File: src/rtl/axi_wr_pkg.sv
// axi_wr_pkg: shared encodings and FSM state type for the AXI write slave.
package axi_wr_pkg;
    localparam logic [1:0] BURST_FIXED = 2'b00;
    localparam logic [1:0] BURST_INCR  = 2'b01;
    localparam logic [1:0] BURST_WRAP  = 2'b10;
    localparam logic [1:0] RESP_OKAY   = 2'b00;
    localparam logic [1:0] RESP_SLVERR = 2'b10;
    typedef enum logic [1:0] {IDLE, DATA, RESP} wr_state_t;
endpackage

File: src/rtl/axi_wr_beat_fifo.sv
// axi_wr_beat_fifo: synchronous FIFO with extra pointer bit to separate full from empty.
module axi_wr_beat_fifo #(
    parameter int WIDTH = 8,
    parameter int DEPTH = 16
) (
    input  logic             clk,
    input  logic             reset,
    input  logic             push,
    input  logic [WIDTH-1:0] din,
    input  logic             pop,
    output logic [WIDTH-1:0] dout,
    output logic             full,
    output logic             empty
);
    localparam int PW = $clog2(DEPTH);
    logic [WIDTH-1:0] mem [DEPTH];
    logic [PW:0] wr_ptr, rd_ptr;
    assign empty = wr_ptr == rd_ptr;
    assign full  = (wr_ptr[PW] != rd_ptr[PW]) && (wr_ptr[PW-1:0] == rd_ptr[PW-1:0]);
    assign dout  = mem[rd_ptr[PW-1:0]];
    always_ff @(posedge clk) begin
        if (push && !full) mem[wr_ptr[PW-1:0]] <= din;
    end
    always_ff @(posedge clk) begin
        if (reset) begin
            wr_ptr <= '0;
            rd_ptr <= '0;
        end else begin
            if (push && !full) wr_ptr <= wr_ptr + (PW+1)'(1);
            if (pop && !empty) rd_ptr <= rd_ptr + (PW+1)'(1);
        end
    end
endmodule

File: src/rtl/axi_wr_slave_fifo.sv
// axi_wr_slave_fifo: single-burst AXI4 write slave buffering beats for a downstream memory port.
// Define AXI_WR_WRAP_EN to support WRAP bursts; otherwise WRAP is answered with SLVERR.
module axi_wr_slave_fifo
    import axi_wr_pkg::*;
#(
    parameter int ID_W       = 6,
    parameter int ADDR_W     = 32,
    parameter int DATA_W     = 32,
    parameter int FIFO_DEPTH = 16
) (
    input  logic                clk,
    input  logic                reset,
    input  logic [ID_W-1:0]     awid,
    input  logic [ADDR_W-1:0]   awaddr,
    input  logic [7:0]          awlen,
    input  logic [2:0]          awsize,
    input  logic [1:0]          awburst,
    input  logic                awvalid,
    output logic                awready,
    input  logic [DATA_W-1:0]   wdata,
    input  logic [DATA_W/8-1:0] wstrb,
    input  logic                wlast,
    input  logic                wvalid,
    output logic                wready,
    output logic [ID_W-1:0]     bid,
    output logic [1:0]          bresp,
    output logic                bvalid,
    input  logic                bready,
    output logic [ADDR_W-1:0]   mem_addr,
    output logic [DATA_W-1:0]   mem_data,
    output logic [DATA_W/8-1:0] mem_strb,
    output logic                mem_valid,
    input  logic                mem_ready
);
    localparam int SW = DATA_W/8;
    localparam int EW = ADDR_W + DATA_W + SW;
    localparam logic [2:0] SIZE_MAX = 3'($clog2(SW));

    wr_state_t state;
    logic [ID_W-1:0] id_r;
    logic [ADDR_W-1:0] addr_r, step, next_addr;
    logic [7:0] len_r, cnt;
    logic [2:0] size_r;
    logic [1:0] burst_r;
    logic err, aw_err, wrap_err, beat, last_beat, beat_err, fifo_full, fifo_empty;
    logic [EW-1:0] head;

`ifdef AXI_WR_WRAP_EN
    logic [ADDR_W-1:0] wrap_mask;
    assign wrap_err  = awburst == BURST_WRAP &&
                       (!(awlen inside {8'd1, 8'd3, 8'd7, 8'd15}) ||
                        (awaddr & ((ADDR_W'(1) << awsize) - ADDR_W'(1))) != '0);
    assign wrap_mask = ((ADDR_W'(len_r) + ADDR_W'(1)) << size_r) - ADDR_W'(1);
    assign next_addr = burst_r == BURST_FIXED ? addr_r :
                       burst_r == BURST_WRAP  ? (addr_r & ~wrap_mask) | ((addr_r + step) & wrap_mask) :
                                                addr_r + step;
`else
    assign wrap_err  = awburst == BURST_WRAP;
    assign next_addr = burst_r == BURST_FIXED ? addr_r : addr_r + step;
`endif

    assign aw_err    = awsize > SIZE_MAX || awburst == 2'b11 || wrap_err;
    assign step      = ADDR_W'(1) << size_r;
    assign wready    = state == DATA && !fifo_full;
    assign beat      = wvalid && wready;
    assign last_beat = cnt == len_r;
    // A wlast that disagrees with the beat count is a protocol error either way.
    assign beat_err  = wlast != last_beat;
    assign mem_valid = !fifo_empty;
    assign {mem_addr, mem_data, mem_strb} = head;

    axi_wr_beat_fifo #(.WIDTH(EW), .DEPTH(FIFO_DEPTH)) u_fifo (
        .clk   (clk),
        .reset (reset),
        .push  (beat && !err),
        .din   ({addr_r, wdata, wstrb}),
        .pop   (mem_valid && mem_ready),
        .dout  (head),
        .full  (fifo_full),
        .empty (fifo_empty)
    );

    always_ff @(posedge clk) begin
        if (reset) begin
            state   <= IDLE;
            awready <= 1'b0;
            bvalid  <= 1'b0;
            bresp   <= RESP_OKAY;
            bid     <= '0;
            id_r    <= '0;
            addr_r  <= '0;
            len_r   <= '0;
            size_r  <= '0;
            burst_r <= '0;
            cnt     <= '0;
            err     <= 1'b0;
        end else begin
            case (state)
                IDLE: begin
                    if (awvalid && awready) begin
                        awready <= 1'b0;
                        id_r    <= awid;
                        addr_r  <= awaddr;
                        len_r   <= awlen;
                        size_r  <= awsize;
                        burst_r <= awburst;
                        cnt     <= '0;
                        err     <= aw_err;
                        state   <= DATA;
                    end else begin
                        awready <= 1'b1;
                    end
                end
                DATA: begin
                    if (beat) begin
                        cnt    <= cnt + 8'd1;
                        addr_r <= next_addr;
                        if (beat_err) err <= 1'b1;
                        if (wlast || last_beat) begin
                            state  <= RESP;
                            bvalid <= 1'b1;
                            bid    <= id_r;
                            bresp  <= (err || beat_err) ? RESP_SLVERR : RESP_OKAY;
                        end
                    end
                end
                RESP: begin
                    if (bready) begin
                        bvalid  <= 1'b0;
                        awready <= 1'b1;
                        state   <= IDLE;
                    end
                end
                default: state <= IDLE;
            endcase
        end
    end
endmodule

File: config.mk
export PLATFORM = ihp-sg13g2
export DESIGN_NAME = axi_wr_slave_fifo
export DESIGN_NICKNAME = d
export VERILOG_FILES = /design/src/rtl/axi_wr_pkg.sv /design/src/rtl/axi_wr_beat_fifo.sv /design/src/rtl/axi_wr_slave_fifo.sv
export SDC_FILE = /design/constraint.sdc
export NUM_CORES = 1
export LEC_CHECK = 0
export ABC_AREA = 1
export BUFFER_PORTS_ARGS = -buffer_cell sg13g2_buf_2
export CORE_MARGIN = 20
export CORE_UTILIZATION = 50
export CTS_CLUSTER_SIZE = 6
export DETAILED_ROUTE_END_ITERATION = 6
export PLACE_DENSITY = 0.69
export SLEW_MARGIN = 15
export SYNTH_ARGS = -nofsm -noshare
export SYNTH_HDL_FRONTEND = slang
export SYNTH_SLANG_ARGS = --single-unit
File: constraint.sdc
create_clock -name clk -period 3.65 [get_ports clk]
set_input_delay 0 -clock clk [delete_from_list [all_inputs] [get_ports clk]]
set_output_delay 0 -clock clk [all_outputs]
set_load 0.03 [all_outputs]
==> results.txt, run 1 <==
share of power burned in combinational logic = 6.0%
power density normalized to cell area = 272 mW/mm^2
clock tree from TritonCTS = built
total negative slack for setup checks = 0 ns
source-to-sink clock delay at the later pin of the worst-skew pair = 0.43 ns
gr ovfl total = 0
Pleak = 5390 nW
Synth-to-Final Area Change = 24.2%
Synth cell types = 36
switching power total = 5.91 mW
cells along the critical path = buf_1 -> nor3_1 -> nor2b_1 -> o21ai_1 -> nand2_2 -> nand2_2 -> nand2_2 -> nand2_2 -> nand2_2 -> nand2_2 -> nand3_1 -> nand2_2 -> nand4_1 -> nor3_2 -> nand2_2 -> o21ai_1 -> nand3_1 -> a21oi_1 -> dlygate4sd3_1
Post-Syn Area per Cell = 15.5 um^2
Routed Antenna Nets = 0
Sink Count = 1,173
post-detail-place hpwl = 162,000 um
die height = 492 um
Clock Pin Slew Worst Setup and Hold Paths = 0.02 ns
RSZ-0062 raised after global routing = false
global router's overall resource usage = 11.4%
Finish-stage setup viols = 0
count of buffering cells on the critical path with inverters included = 2
busiest layer in global routing = Metal2
router iterations before antenna repair = 5
Int Power = 28.5 mW
Synth Register Bits = 1,173
max-cap viol count = 0
total wirelength of the detailed-routed design = 218,000 um
number of rows created at floorplan = 118
Max Fclk = 0.341 GHz
Gate Count Post-Synth = 6,587
final weighted congestion of routability-driven global placement = 0.499
max-fanout violation count = 1
slew at the pin closest to its max-slew limit = 0.704 ns
cell at the root of the clock tree = sg13g2_buf_16
maximum cell stage delay along the critical path = 0.37 ns
die span in x = 492 um
number of top-level pins = 174
number of antenna violations at the first check in global routing = 0
drt first-iter violations = 2,470
number of diodes = 0
Port Buffer Count = 172
Wirelength per Cell = 25.5 um
type of the most critical hold path = input pin to register
data required time at the worst endpoint = 3.96 ns
largest vdd supply drop = 38.0 mV
most instantiated flip-flop cell in the synthesis netlist = sg13g2_dfrbpq_1
nature of the critical path endpoint = register
Data arrival, critical path = 3.24 ns
inserted tap cell count = 0
failing checks = max-fanout violations
time the final worst path needs with I/O delays and setup = 2.94 ns
routing usage on Metal2 = 26.6%
layout cell share with drive strength beyond 1 = 5.72%
slew margin rel. = 71.9%
maximum fanout along the worst path = 8
master of the slowest instance on the critical path = sg13g2_dlygate4sd3_1
internal reg-to-reg setup slack = 0.71 ns
commonest cells after routing, fill and taps aside = sg13g2_o21ai_1, sg13g2_nand2_1, sg13g2_dfrbpq_1, sg13g2_tiehi, sg13g2_buf_1
Seq/Total Area, Yosys = 56.3%
vias in the first global route = 49,100
vias post-DR = 48,900
total power = 34.5 mW
post-detailed-route DRC marker count = 0
Setup Fix Bufs, Post-CTS = 0
fraction of the cycle the final worst path needs = 80.4%
Metal3 track utilization from global routing = 19.5%
number of buffers added by the clock tree synthesis step = 245
number of filler instances in the final layout = 10,300
number of cells upsized or downsized after cts = 0
CTS HTree Levels = 5
Final #Nets = 8,639
clk_skew = 0.0138 ns
maximum number of pins on one net before global-route repair = 17
fraction of power spent switching nets = 17.2%
count of endpoints failing hold in the final timing report = 0
Largest delay share family, worst path = simple AND/OR/NAND/NOR gates
max-slew violation total from the final report = 0
most frequent cell on the critical path = sg13g2_nand2_2
Vias/cell = 5.72
full die area = 0.242 mm^2
register share of total power = 52.5%
global-route wire length before repair = 336,000 um
Clk pwr share = 41.5%
category of the critical setup timing path = register to register
startpoint types = register
leading cell type in the layout, fill and taps excluded = sg13g2_o21ai_1
cell area after synthesis = 0.102 mm^2
result of the run = complete, but fails checks
Initial Utilization = 50.7%
number of synthesis warnings = 1
Metal4 Resource Use GR = 0.0511%
CTS Buffer Depth = 4
core footprint = 0.201 mm^2
## state kept, by name (all words and copies together), names as in the netlist, named ones only
register and count:
addr_r 32, awready 1, bid 6, bresp 1, burst_r 2, bvalid 1, cnt 8, err 1
id_r 6, len_r 8, size_r 3, state 2, u_fifo.mem 1088, u_fifo.rd_ptr 5, u_fifo.wr_ptr 5
## final timing paths
| kind | startpoint | to | depth (start not counted) |
|---|---|---|---|
| max | size_r[2]$_SDFFE_PP0P_ | addr_r[24]$_SDFFE_PP0P_ | 19 |
| min | awid[2] | id_r[2]$_SDFFE_PP0P_ | 4 |
| min reg2reg | u_fifo.mem[12][66]$_DFFE_PP_ | u_fifo.mem[12][66]$_DFFE_PP_ | 2 |
| max reg2reg | size_r[2]$_SDFFE_PP0P_ | addr_r[24]$_SDFFE_PP0P_ | 19 |
## cell usage after synthesis (all sizes together), types with 9 or more instances
master,n,area [um^2]
nand2b,128,1170
a21oi,543,4940
a21o,14,178
nand2,1361,9910
nor3,27,252
inv,480,2620
xnor2,19,276
and2,30,272
dfrbpq,1173,57500
nand3,479,4350
nor2b,9,85.3
a22oi,38,412
buf,621,5060
xor2,12,174
nor2,129,951
o21ai,1497,13600
## stage by stage
step                setup slack [ns]  instance area (um^2)  utilization, %  hold slack (ns)  std cells
floorplan                       1.67                111000               -           0.0994       7759
global placement               0.952                113000            56.4            0.164       8178
detailed placement             0.882                113000            56.4            0.168       8178
CTS                            0.757                127000            63.0          0.00340       8548
global route                   0.408                127000            63.0           0.0114       8548
finish                         0.714                127000            63.0            0.111       8548
## final cells by class
| type | count | area [um^2] | area share, % |
|---|---|---|---|
| sequential | 1173 | 57500 | 45.3 |
| multi-input combinational | 4311 | 36900 | 29.1 |
| clock buffer | 250 | 11300 | 8.93 |
| timing repair buffer | 1160 | 9960 | 7.85 |
| tie | 1174 | 8520 | 6.72 |
| inverter | 480 | 2620 | 2.07 |
## cells by family after synthesis
kind of cell | share of synthesized area (%)
simple gates | 16.9
compound gates | 18.8
flops | 56.3
buf+inv | 7.53
xor+xnor | 0.441
other cells | 0.0142
## worst reg2reg max path: stages, from the launching register on
cell	delay [ns]
sg13g2_dfrbpq_1	0.19
sg13g2_buf_1	0.13
sg13g2_nor3_1	0.16
sg13g2_nor2b_1	0.07
sg13g2_o21ai_1	0.16
sg13g2_nand2_2	0.08
sg13g2_nand2_2	0.05
sg13g2_nand2_2	0.05
sg13g2_nand2_2	0.05
sg13g2_nand2_2	0.06
sg13g2_nand2_2	0.05
sg13g2_nand3_1	0.11
sg13g2_nand2_2	0.06
sg13g2_nand4_1	0.36
sg13g2_nor3_2	0.35
sg13g2_nand2_2	0.20
sg13g2_o21ai_1	0.14
sg13g2_nand3_1	0.10
sg13g2_a21oi_1	0.08
sg13g2_dlygate4sd3_1	0.37
## power groups by stage
stage | Clock [mW] | Combinational, mW | Sequential (mW)
after detailed placement | 0 | 1.97 | 18.2
after global routing | 14.8 | 2.32 | 18.1
after global placement | 0 | 1.95 | 18.2
after CTS | 14.3 | 2.07 | 18.1
final | 14.3 | 2.07 | 18.1
after floorplan | 0 | 1.30 | 18.2
## metal layers
layer	vias up	routed length [um]
Metal5	-	17
Metal4	4	6030
Metal3	1002	102000
Metal2	22400	110000
Metal1	25500	-
## repair_timing
| action | CTS | global route |
|---|---|---|
| setup endpoints to repair | 0 | 0 |
| hold endpoints to repair | 491 | 0 |
| hold buffers | 120 | 0 |
No activity file was read; power rests on OpenSTA's default activity.
==> run 2, diff against run 1 <==
==> constraint.sdc (replaced) <==
create_clock -name clk -period 3.05 [get_ports clk]
set_input_delay 0 -clock clk [delete_from_list [all_inputs] [get_ports clk]]
set_output_delay 0 -clock clk [all_outputs]
set_load 0.03 [all_outputs]
==> run 2 against run 1 <==
  * The flow still finishes with violations (max-fanout violations)
  * Sequential power rose by 19%
  * Register-to-register slack got worse by 0.22 ns
  * Setup slack got worse by 0.29 ns
  * Routed wire length rose by 2.4%
  * Largest cell class unchanged
  * Highest routed layer unchanged
==> results.txt, run 2 (same netlist as run 1, synthesis figures left out) <==
power density normalized to cell area = 324 mW/mm^2 (+19%)
failing checks = max-fanout violations
source-to-sink clock delay at the later pin of the worst-skew pair = 0.43 ns (about the same)
combined flip-flop and latch cell area = 0.0575 mm^2 (unchanged)
vias in the first global route = 49,500 (+0.79%)
Final WS setup = 0.420 ns (-0.294 ns)
Finish-stage setup viols = 0 (unchanged)
cell at the root of the clock tree = sg13g2_buf_16
CTS HTree Levels = 5 (unchanged)
CTS Buffer Depth = 4 (unchanged)
post-detailed-route DRC marker count = 0 (unchanged)
die span in x = 492 um (unchanged)
final cell area excluding filler cells = 0.127 mm^2 (+0.50%)
nature of the critical path endpoint = output pin
final core area utilization = 63.3% (+0.32 points)
core footprint = 0.201 mm^2 (unchanged)
slew at the pin closest to its max-slew limit = 0.697 ns (-0.00704 ns)
layout cell share with drive strength beyond 1 = 6.48% (+0.76 points)
number of top-level pins = 174 (unchanged)
drt first-iter violations = 2,480 (+0.40%)
clock tree from TritonCTS = built
pre-CTS setup slack = 0.466 ns (-0.416 ns)
Final #Nets = 8,686 (+0.54%)
largest vdd supply drop = 22.6 mV (-41%)
global router's overall resource usage = 11.6% (+0.24 points)
fraction of the cycle the final worst path needs = 86.2%
time the final worst path needs with I/O delays and setup = 2.63 ns
Wirelength per Cell = 26.0 um (+1.8%)
vias post-DR = 49,500 (+1.2%)
category of the critical setup timing path = register to output pin
total wirelength of the detailed-routed design = 223,000 um (+2.4%)
data required time at the worst endpoint = 3.05 ns (-0.91 ns)
flip-flop count of the largest register, all copies and words added = 1,088 (unchanged)
inserted tap cell count = 0 (unchanged)
Initial Utilization = 50.7% (unchanged)
number of diodes = 0 (unchanged)
total area of multi-input combinational cells = 0.0369 mm^2 (unchanged)
full die area = 0.242 mm^2 (unchanged)
maximum number of pins on one net before global-route repair = 17 (unchanged)
type of the most critical hold path = input pin to register
Port Buffer Count = 172 (unchanged)
number of filler instances in the final layout = 10,100 (-1.5%)
Data arrival, critical path = 2.63 ns (-0.61 ns)
startpoint types = register
Sink Count = 1,173 (unchanged)
count of endpoints failing hold in the final timing report = 0 (unchanged)
commonest cells after routing, fill and taps aside = sg13g2_o21ai_1, sg13g2_nand2_1, sg13g2_dfrbpq_1, sg13g2_tiehi, sg13g2_buf_1
number of cells upsized or downsized after cts = 0 (unchanged)
Routed Antenna Nets = 0 (unchanged)
clk_skew = 0.0132 ns (-0.000593 ns)
Max Fclk = 0.380 GHz
total negative slack for setup checks = 0 ns (unchanged)
Vias/cell = 5.76 (+0.63%)
max-slew violation total from the final report = 0 (unchanged)
number of buffers added by the clock tree synthesis step = 245 (unchanged)
post-detail-place hpwl = 166,000 um (+2.7%)
total power = 41.2 mW (+20%)
Clock Pin Slew Worst Setup and Hold Paths = 0.02 ns (about the same)
max-fanout violation count = 1 (unchanged)
maximum fanout along the worst path = 8 (unchanged)
leading cell type in the layout, fill and taps excluded = sg13g2_o21ai_1
slew margin rel. = 72.2% (+0.28 points)
Pleak = 5380 nW (-0.24%)
die height = 492 um (unchanged)
placed instance area = 0.114 mm^2 (+0.80%)
number of rows created at floorplan = 118 (unchanged)
RSZ-0062 raised after global routing = false
number of antenna violations at the first check in global routing = 0 (unchanged)
final weighted congestion of routability-driven global placement = 0.499 (-0.16%)
Synth-to-Final Area Change = 24.8%
router iterations before antenna repair = 5 (unchanged)
max-cap viol count = 0 (unchanged)
result of the run = complete, but fails checks
global-route wire length before repair = 342,000 um (+1.7%)
gr ovfl total = 0 (unchanged)
==> run 2: changes by cell type in the layout (fill, tap and decap cells not counted) <==
cell | before | now
sg13g2_buf_2 | 211 | 246
sg13g2_buf_8 | 5 | 21
sg13g2_buf_1 | 825 | 821
sg13g2_buf_4 | 0 | 17
sg13g2_dlygate4sd3_1 | 120 | 103
==> run 2: worst paths after layout <==
check | startpoint | endpoint | slack, ns | depth (start not counted)
max | register | mem_strb[3] | 0.42 | 11
min | awlen[2] | len_r[2]$_SDFFE_PP0P_ | 0.12 | 4
max reg2reg | u_fifo.wr_ptr[2]$_SDFFE_PP0P_ | u_fifo.mem[7][39]$_DFFE_PP_ | 0.49 | 13
min reg2reg | u_fifo.mem[4][13]$_DFFE_PP_ | u_fifo.mem[4][13]$_DFFE_PP_ | 0.28 | 2
==> run 2: metal layers <==
metal | up-vias | share of wire [%] | wire length [um] | GRT usage [%]
Metal5 | - | 0.029 | 64 | 0
Metal4 | 16 | 3.0 | 6640 | 0.158
Metal3 | 1125 | 47 | 104000 | 19.8
Metal2 | 22700 | 50 | 113000 | 27.2
Metal1 | 25600 | - | - | -
==> run 2: area by class of cell <==
| class | instances | share of cell area [%] |
|---|---|---|
| sequential | 1173 | 45.1 |
| multi-input combinational | 4311 | 28.9 |
| clock buffer | 250 | 8.89 |
| timing repair buffer | 1207 | 8.31 |
| tie | 1174 | 6.69 |
| inverter | 480 | 2.06 |
==> run 2: timing repair <==
action	CTS	global route
setup buffers	0	0
hold buffers	103	0
endpoints found under the setup margin	0	0
endpoints found under the hold margin	493	0
==> run 2: worst max-delay path: stages (launching register included) <==
cell	delay, ns
sg13g2_dfrbpq_1	0.47
sg13g2_buf_8	0.20
sg13g2_buf_1	0.14
sg13g2_buf_1	0.18
sg13g2_buf_1	0.20
sg13g2_buf_1	0.17
sg13g2_buf_1	0.20
sg13g2_o21ai_1	0.10
sg13g2_o21ai_1	0.11
sg13g2_a22oi_1	0.11
sg13g2_o21ai_1	0.15
sg13g2_buf_2	0.15
==> run 2: metrics by stage <==
step / hold WS [ns] / cells
2_1_floorplan: 0.0994 / 7759
3_3_place_gp: 0.165 / 8242
3_5_place_dp: 0.162 / 8242
4_1_cts: 0.00444 / 8595
5_1_grt: 0.0115 / 8595
6_report: 0.119 / 8595
==> run 2: power breakdown <==
group / total [mW] / internal [mW] / switching [mW]
logic: 2.47 / 0.799 / 1.68
clock network: 17.1 / 11.9 / 5.24
registers: 21.6 / 21.5 / 0.173
total: 41.2 / 34.1 / 7.08
==> run 3, diff against run 2 <==
--- a/config.mk
+++ b/config.mk
@@ -5,13 +5,13 @@
 export SDC_FILE = /design/constraint.sdc
 export NUM_CORES = 1
 export LEC_CHECK = 0
-export ABC_AREA = 1
 export BUFFER_PORTS_ARGS = -buffer_cell sg13g2_buf_2
 export CORE_MARGIN = 20
 export CORE_UTILIZATION = 50
 export CTS_CLUSTER_SIZE = 6
 export DETAILED_ROUTE_END_ITERATION = 6
-export PLACE_DENSITY = 0.69
+export GPL_TIMING_DRIVEN = 0
+export PLACE_DENSITY = 0.8
 export SLEW_MARGIN = 15
 export SYNTH_ARGS = -nofsm -noshare
 export SYNTH_HDL_FRONTEND = slang
==> run 3 against run 2 <==
  * Sequential share of layout area grew 0.56 points
  * Largest power group unchanged
  * The run still ends with max-fanout violations unresolved
  * Clock skew rose by 0.011 ns
  * Highest routed layer unchanged
  * Critical endpoint is now u_fifo.mem[12][59]$_DFFE_PP_
  * Power rose by 1.1%
  * Non-clock buffer count down 211
  * Largest cell class unchanged
  * Clock power hardly changed
==> results.txt, run 3 <==
result of the run = complete, but fails checks
failing checks = max-fanout violations
vias post-DR = 35,000 (-29%)
final weighted congestion of routability-driven global placement = 0.519 (+4.2%)
number of synthesis warnings = 1 (unchanged)
fraction of synthesized cell area in xor and xnor cells = 0.432% (-0.0088 points)
total wirelength of the detailed-routed design = 227,000 um (+1.6%)
Sink Count = 1,173 (unchanged)
die height = 489 um (-0.58%)
Max Fclk = 0.340 GHz (-11%)
cell at the root of the clock tree = sg13g2_buf_16
pre-CTS setup slack = -0.222 ns (-0.689 ns)
cell accounting for the most synthesized area = sg13g2_dfrbpq_1
leading cell types by count after synthesis = sg13g2_dfrbpq_1, sg13g2_mux2_1, sg13g2_mux4_1
Gate Count Post-Synth = 3,540 (-46%)
leading cell type by number of instances after synthesis = sg13g2_dfrbpq_1
largest vdd supply drop = 10.7 mV (-53%)
nature of the critical path endpoint = register
commonest cells after routing, fill and taps aside = sg13g2_dfrbpq_1, sg13g2_tiehi, sg13g2_mux2_1
top-area cell type share of the netlist area = 57.0% (+0.72 points)
Vias/cell = 6.35 (+10%)
area fraction in compound gates after synthesis = 1.39% (-17 points)
final core area utilization = 62.9% (-0.38 points)
Pleak = 5710 nW (+6.3%)
max-cap viol count = 0 (unchanged)
flip-flop count of the largest register, all copies and words added = 1,088 (unchanged)
ranking of synthesized cells by area = sg13g2_dfrbpq_1, sg13g2_mux2_1, sg13g2_mux4_1, sg13g2_buf_8, sg13g2_buf_1
max-slew violation total from the final report = 0 (unchanged)
total power = 41.7 mW (+1.1%)
Clock Pin Slew Worst Setup and Hold Paths = 0.02 ns (about the same)
number of diodes = 0 (unchanged)
slew margin rel. = 70.1% (-2.1 points)
type of the most critical hold path = input pin to register
Initial Utilization = 50.4% (-0.31 points)
Routed Antenna Nets = 0 (unchanged)
reg-to-reg critical path startpoint = u_fifo.wr_ptr[0]$_SDFFE_PP0P_
maximum number of pins on one net before global-route repair = 17 (unchanged)
synthesized-area fraction occupied by and/or/nand/nor cells = 2.83% (-14 points)
Critical Path Start = u_fifo.wr_ptr[0]$_SDFFE_PP0P_
fraction of the cycle the final worst path needs = 96.5% (+10 points)
placed instance area = 0.113 mm^2 (-1.4%)
drt first-iter violations = 2,113 (-15%)
count of endpoints failing hold in the final timing report = 0 (unchanged)
clk_skew = 0.0240 ns (+0.0108 ns)
die span in x = 489 um (-0.58%)
post-detailed-route DRC marker count = 0 (unchanged)
number of top-level pins = 174 (unchanged)
number of antenna violations at the first check in global routing = 1 (+1)
hold_ws = 0.130 ns (+0.0111 ns)
core footprint = 0.200 mm^2 (-0.64%)
final cell area excluding filler cells = 0.126 mm^2 (-1.2%)
slew at the pin closest to its max-slew limit = 0.750 ns (+0.0529 ns)
Finish-stage setup viols = 0 (unchanged)
CTS Buffer Depth = 4 (unchanged)
DR WL Metal4 = 8960 um (+35%)
Synth Register Bits = 1,173 (unchanged)
global-route wire length before repair = 322,000 um (-5.8%)
number of standard cells in the final layout excluding fillers = 5,515 (-36%)
data required time at the worst endpoint = 3.36 ns (+0.31 ns)
dominant combinational cell family by area after synthesis = multiplexers
Wirelength per Cell = 41.2 um (+58%)
most instantiated flip-flop cell in the synthesis netlist = sg13g2_dfrbpq_1
Port Buffer Count = 135 (-22%)
cell area after synthesis = 0.101 mm^2 (-1.3%)
CTS HTree Levels = 5 (unchanged)
global router's overall resource usage = 12.1% (+0.47 points)
number of rows created at floorplan = 118 (unchanged)
inserted tap cell count = 0 (unchanged)
category of the critical setup timing path = register to register
Final WS setup = 0.106 ns (-0.315 ns)
maximum fanout along the worst path = 8 (unchanged)
max-fanout violation count = 1 (unchanged)
RSZ-0062 raised after global routing = false
post-synthesis mux area share = 32.5% (+32 points)
Data arrival, critical path = 3.25 ns (+0.62 ns)
worst hold start = awlen[1]
startpoint types = register
router iterations before antenna repair = 5 (unchanged)
full die area = 0.239 mm^2 (-1.2%)
number of buffers added by the clock tree synthesis step = 245 (unchanged)
post-detail-place hpwl = 169,000 um (+1.7%)
Final #Nets = 5,606 (-35%)
layout cell share with drive strength beyond 1 = 11.7% (+5.2 points)
Synth-to-Final Area Change = 24.9% (about the same)
gr ovfl total = 0 (unchanged)
Synth cell types = 40 (+11%)
time the final worst path needs with I/O delays and setup = 2.94 ns (+0.315 ns)
Post-Syn Area per Cell = 28.5 um^2 (+84%)
routed length on Metal2 = 118,000 um (+4.3%)
total negative slack for setup checks = 0 ns (unchanged)
post-placement cell count = 5,166 (-37%)
power density normalized to cell area = 331 mW/mm^2 (+2.4%)
Setup Fix Bufs, Post-CTS = 0 (unchanged)
clock tree from TritonCTS = built
Seq/Total Area, Yosys = 57.0% (+0.72 points)
source-to-sink clock delay at the later pin of the worst-skew pair = 0.44 ns (about the same)
vias in the first global route = 36,900 (-26%)
wire length on Metal3 = 100,000 um (-3.8%)
==> run 3: cell types whose count changed after synthesis, sizes merged, moves of 24 or more <==
cell | before | now
mux2 | 0 | 1088
mux4 | 0 | 340
a21oi | 543 | 48
nand2b | 128 | 10
nand3 | 479 | 29
nand4 | 6 | 30
o21ai | 1497 | 51
nand2 | 1361 | 79
a22oi | 38 | 8
inv | 480 | 19
nor2 | 129 | 50
buf | 621 | 443
==> run 3: repair_timing <==
action / CTS / global route
endpoints found under the hold margin: 355 / 0
hold buffers: 99 / 0
resized for setup: 21 / 25
endpoints found under the setup margin: 237 / 179
==> run 3: cell families (layout without fill, tap and decap cells) <==
group / after synthesis / in the layout
buf+inv: 462 / 1265
simple gates: 309 / 309
xor+xnor: 30 / 30
flops: 1173 / 1173
mux: 1428 / 1428
other cells: 2 / 1174
compound gates: 136 / 136
==> run 3: worst max-delay path: stages (launching register included) <==
cell	delay, ns
sg13g2_dfrbpq_1	0.19
sg13g2_buf_8	0.08
sg13g2_buf_1	0.18
sg13g2_xor2_1	0.19
sg13g2_nor4_2	0.07
sg13g2_buf_8	0.08
sg13g2_buf_1	0.18
sg13g2_a21oi_2	0.13
sg13g2_buf_8	0.10
sg13g2_buf_1	0.24
sg13g2_nand2b_2	0.09
sg13g2_buf_4	0.10
sg13g2_nor3_1	0.11
sg13g2_buf_4	0.19
sg13g2_buf_16	0.10
sg13g2_buf_2	0.22
sg13g2_buf_8	0.15
sg13g2_buf_2	0.22
sg13g2_mux2_1	0.21
==> run 3: area by class of cell <==
type / count / area [um^2]
fill: 8539 / 74100
sequential: 1173 / 57500
multi-input combinational: 1903 / 37400
clock buffer: 250 / 11300
tie: 1174 / 8520
buffer: 443 / 5790
timing repair buffer: 553 / 5240
inverter: 19 / 103
==> run 3: power breakdown <==
part	switching [mW]	internal, mW	total, mW
Combinational	1.61	1.33	2.94
Clock	5.23	11.9	17.1
Sequential	0.159	21.5	21.6
Total	7.00	34.7	41.7
==> run 3: final timing paths <==
check / end / slack [ns] / cells after the start
worst min register to register: u_fifo.mem[15][44]$_DFFE_PP_ / 0.28 / 2
worst min-delay path: len_r[1]$_SDFFE_PP0P_ / 0.13 / 4
worst max-delay path: u_fifo.mem[12][59]$_DFFE_PP_ / 0.11 / 18
worst max register to register: u_fifo.mem[12][59]$_DFFE_PP_ / 0.11 / 18
==> run 3: per-layer routing <==
| layer | part of all wire, % | vias to the layer above | GRT usage [%] |
|---|---|---|---|
| Metal1 | - | 17100 | - |
| Metal3 | 44 | 1038 | 19.4 |
| Metal5 | 0.20 | - | 0.00284 |
| Metal2 | 52 | 16800 | 29.3 |
| Metal4 | 3.9 | 43 | 0.606 |
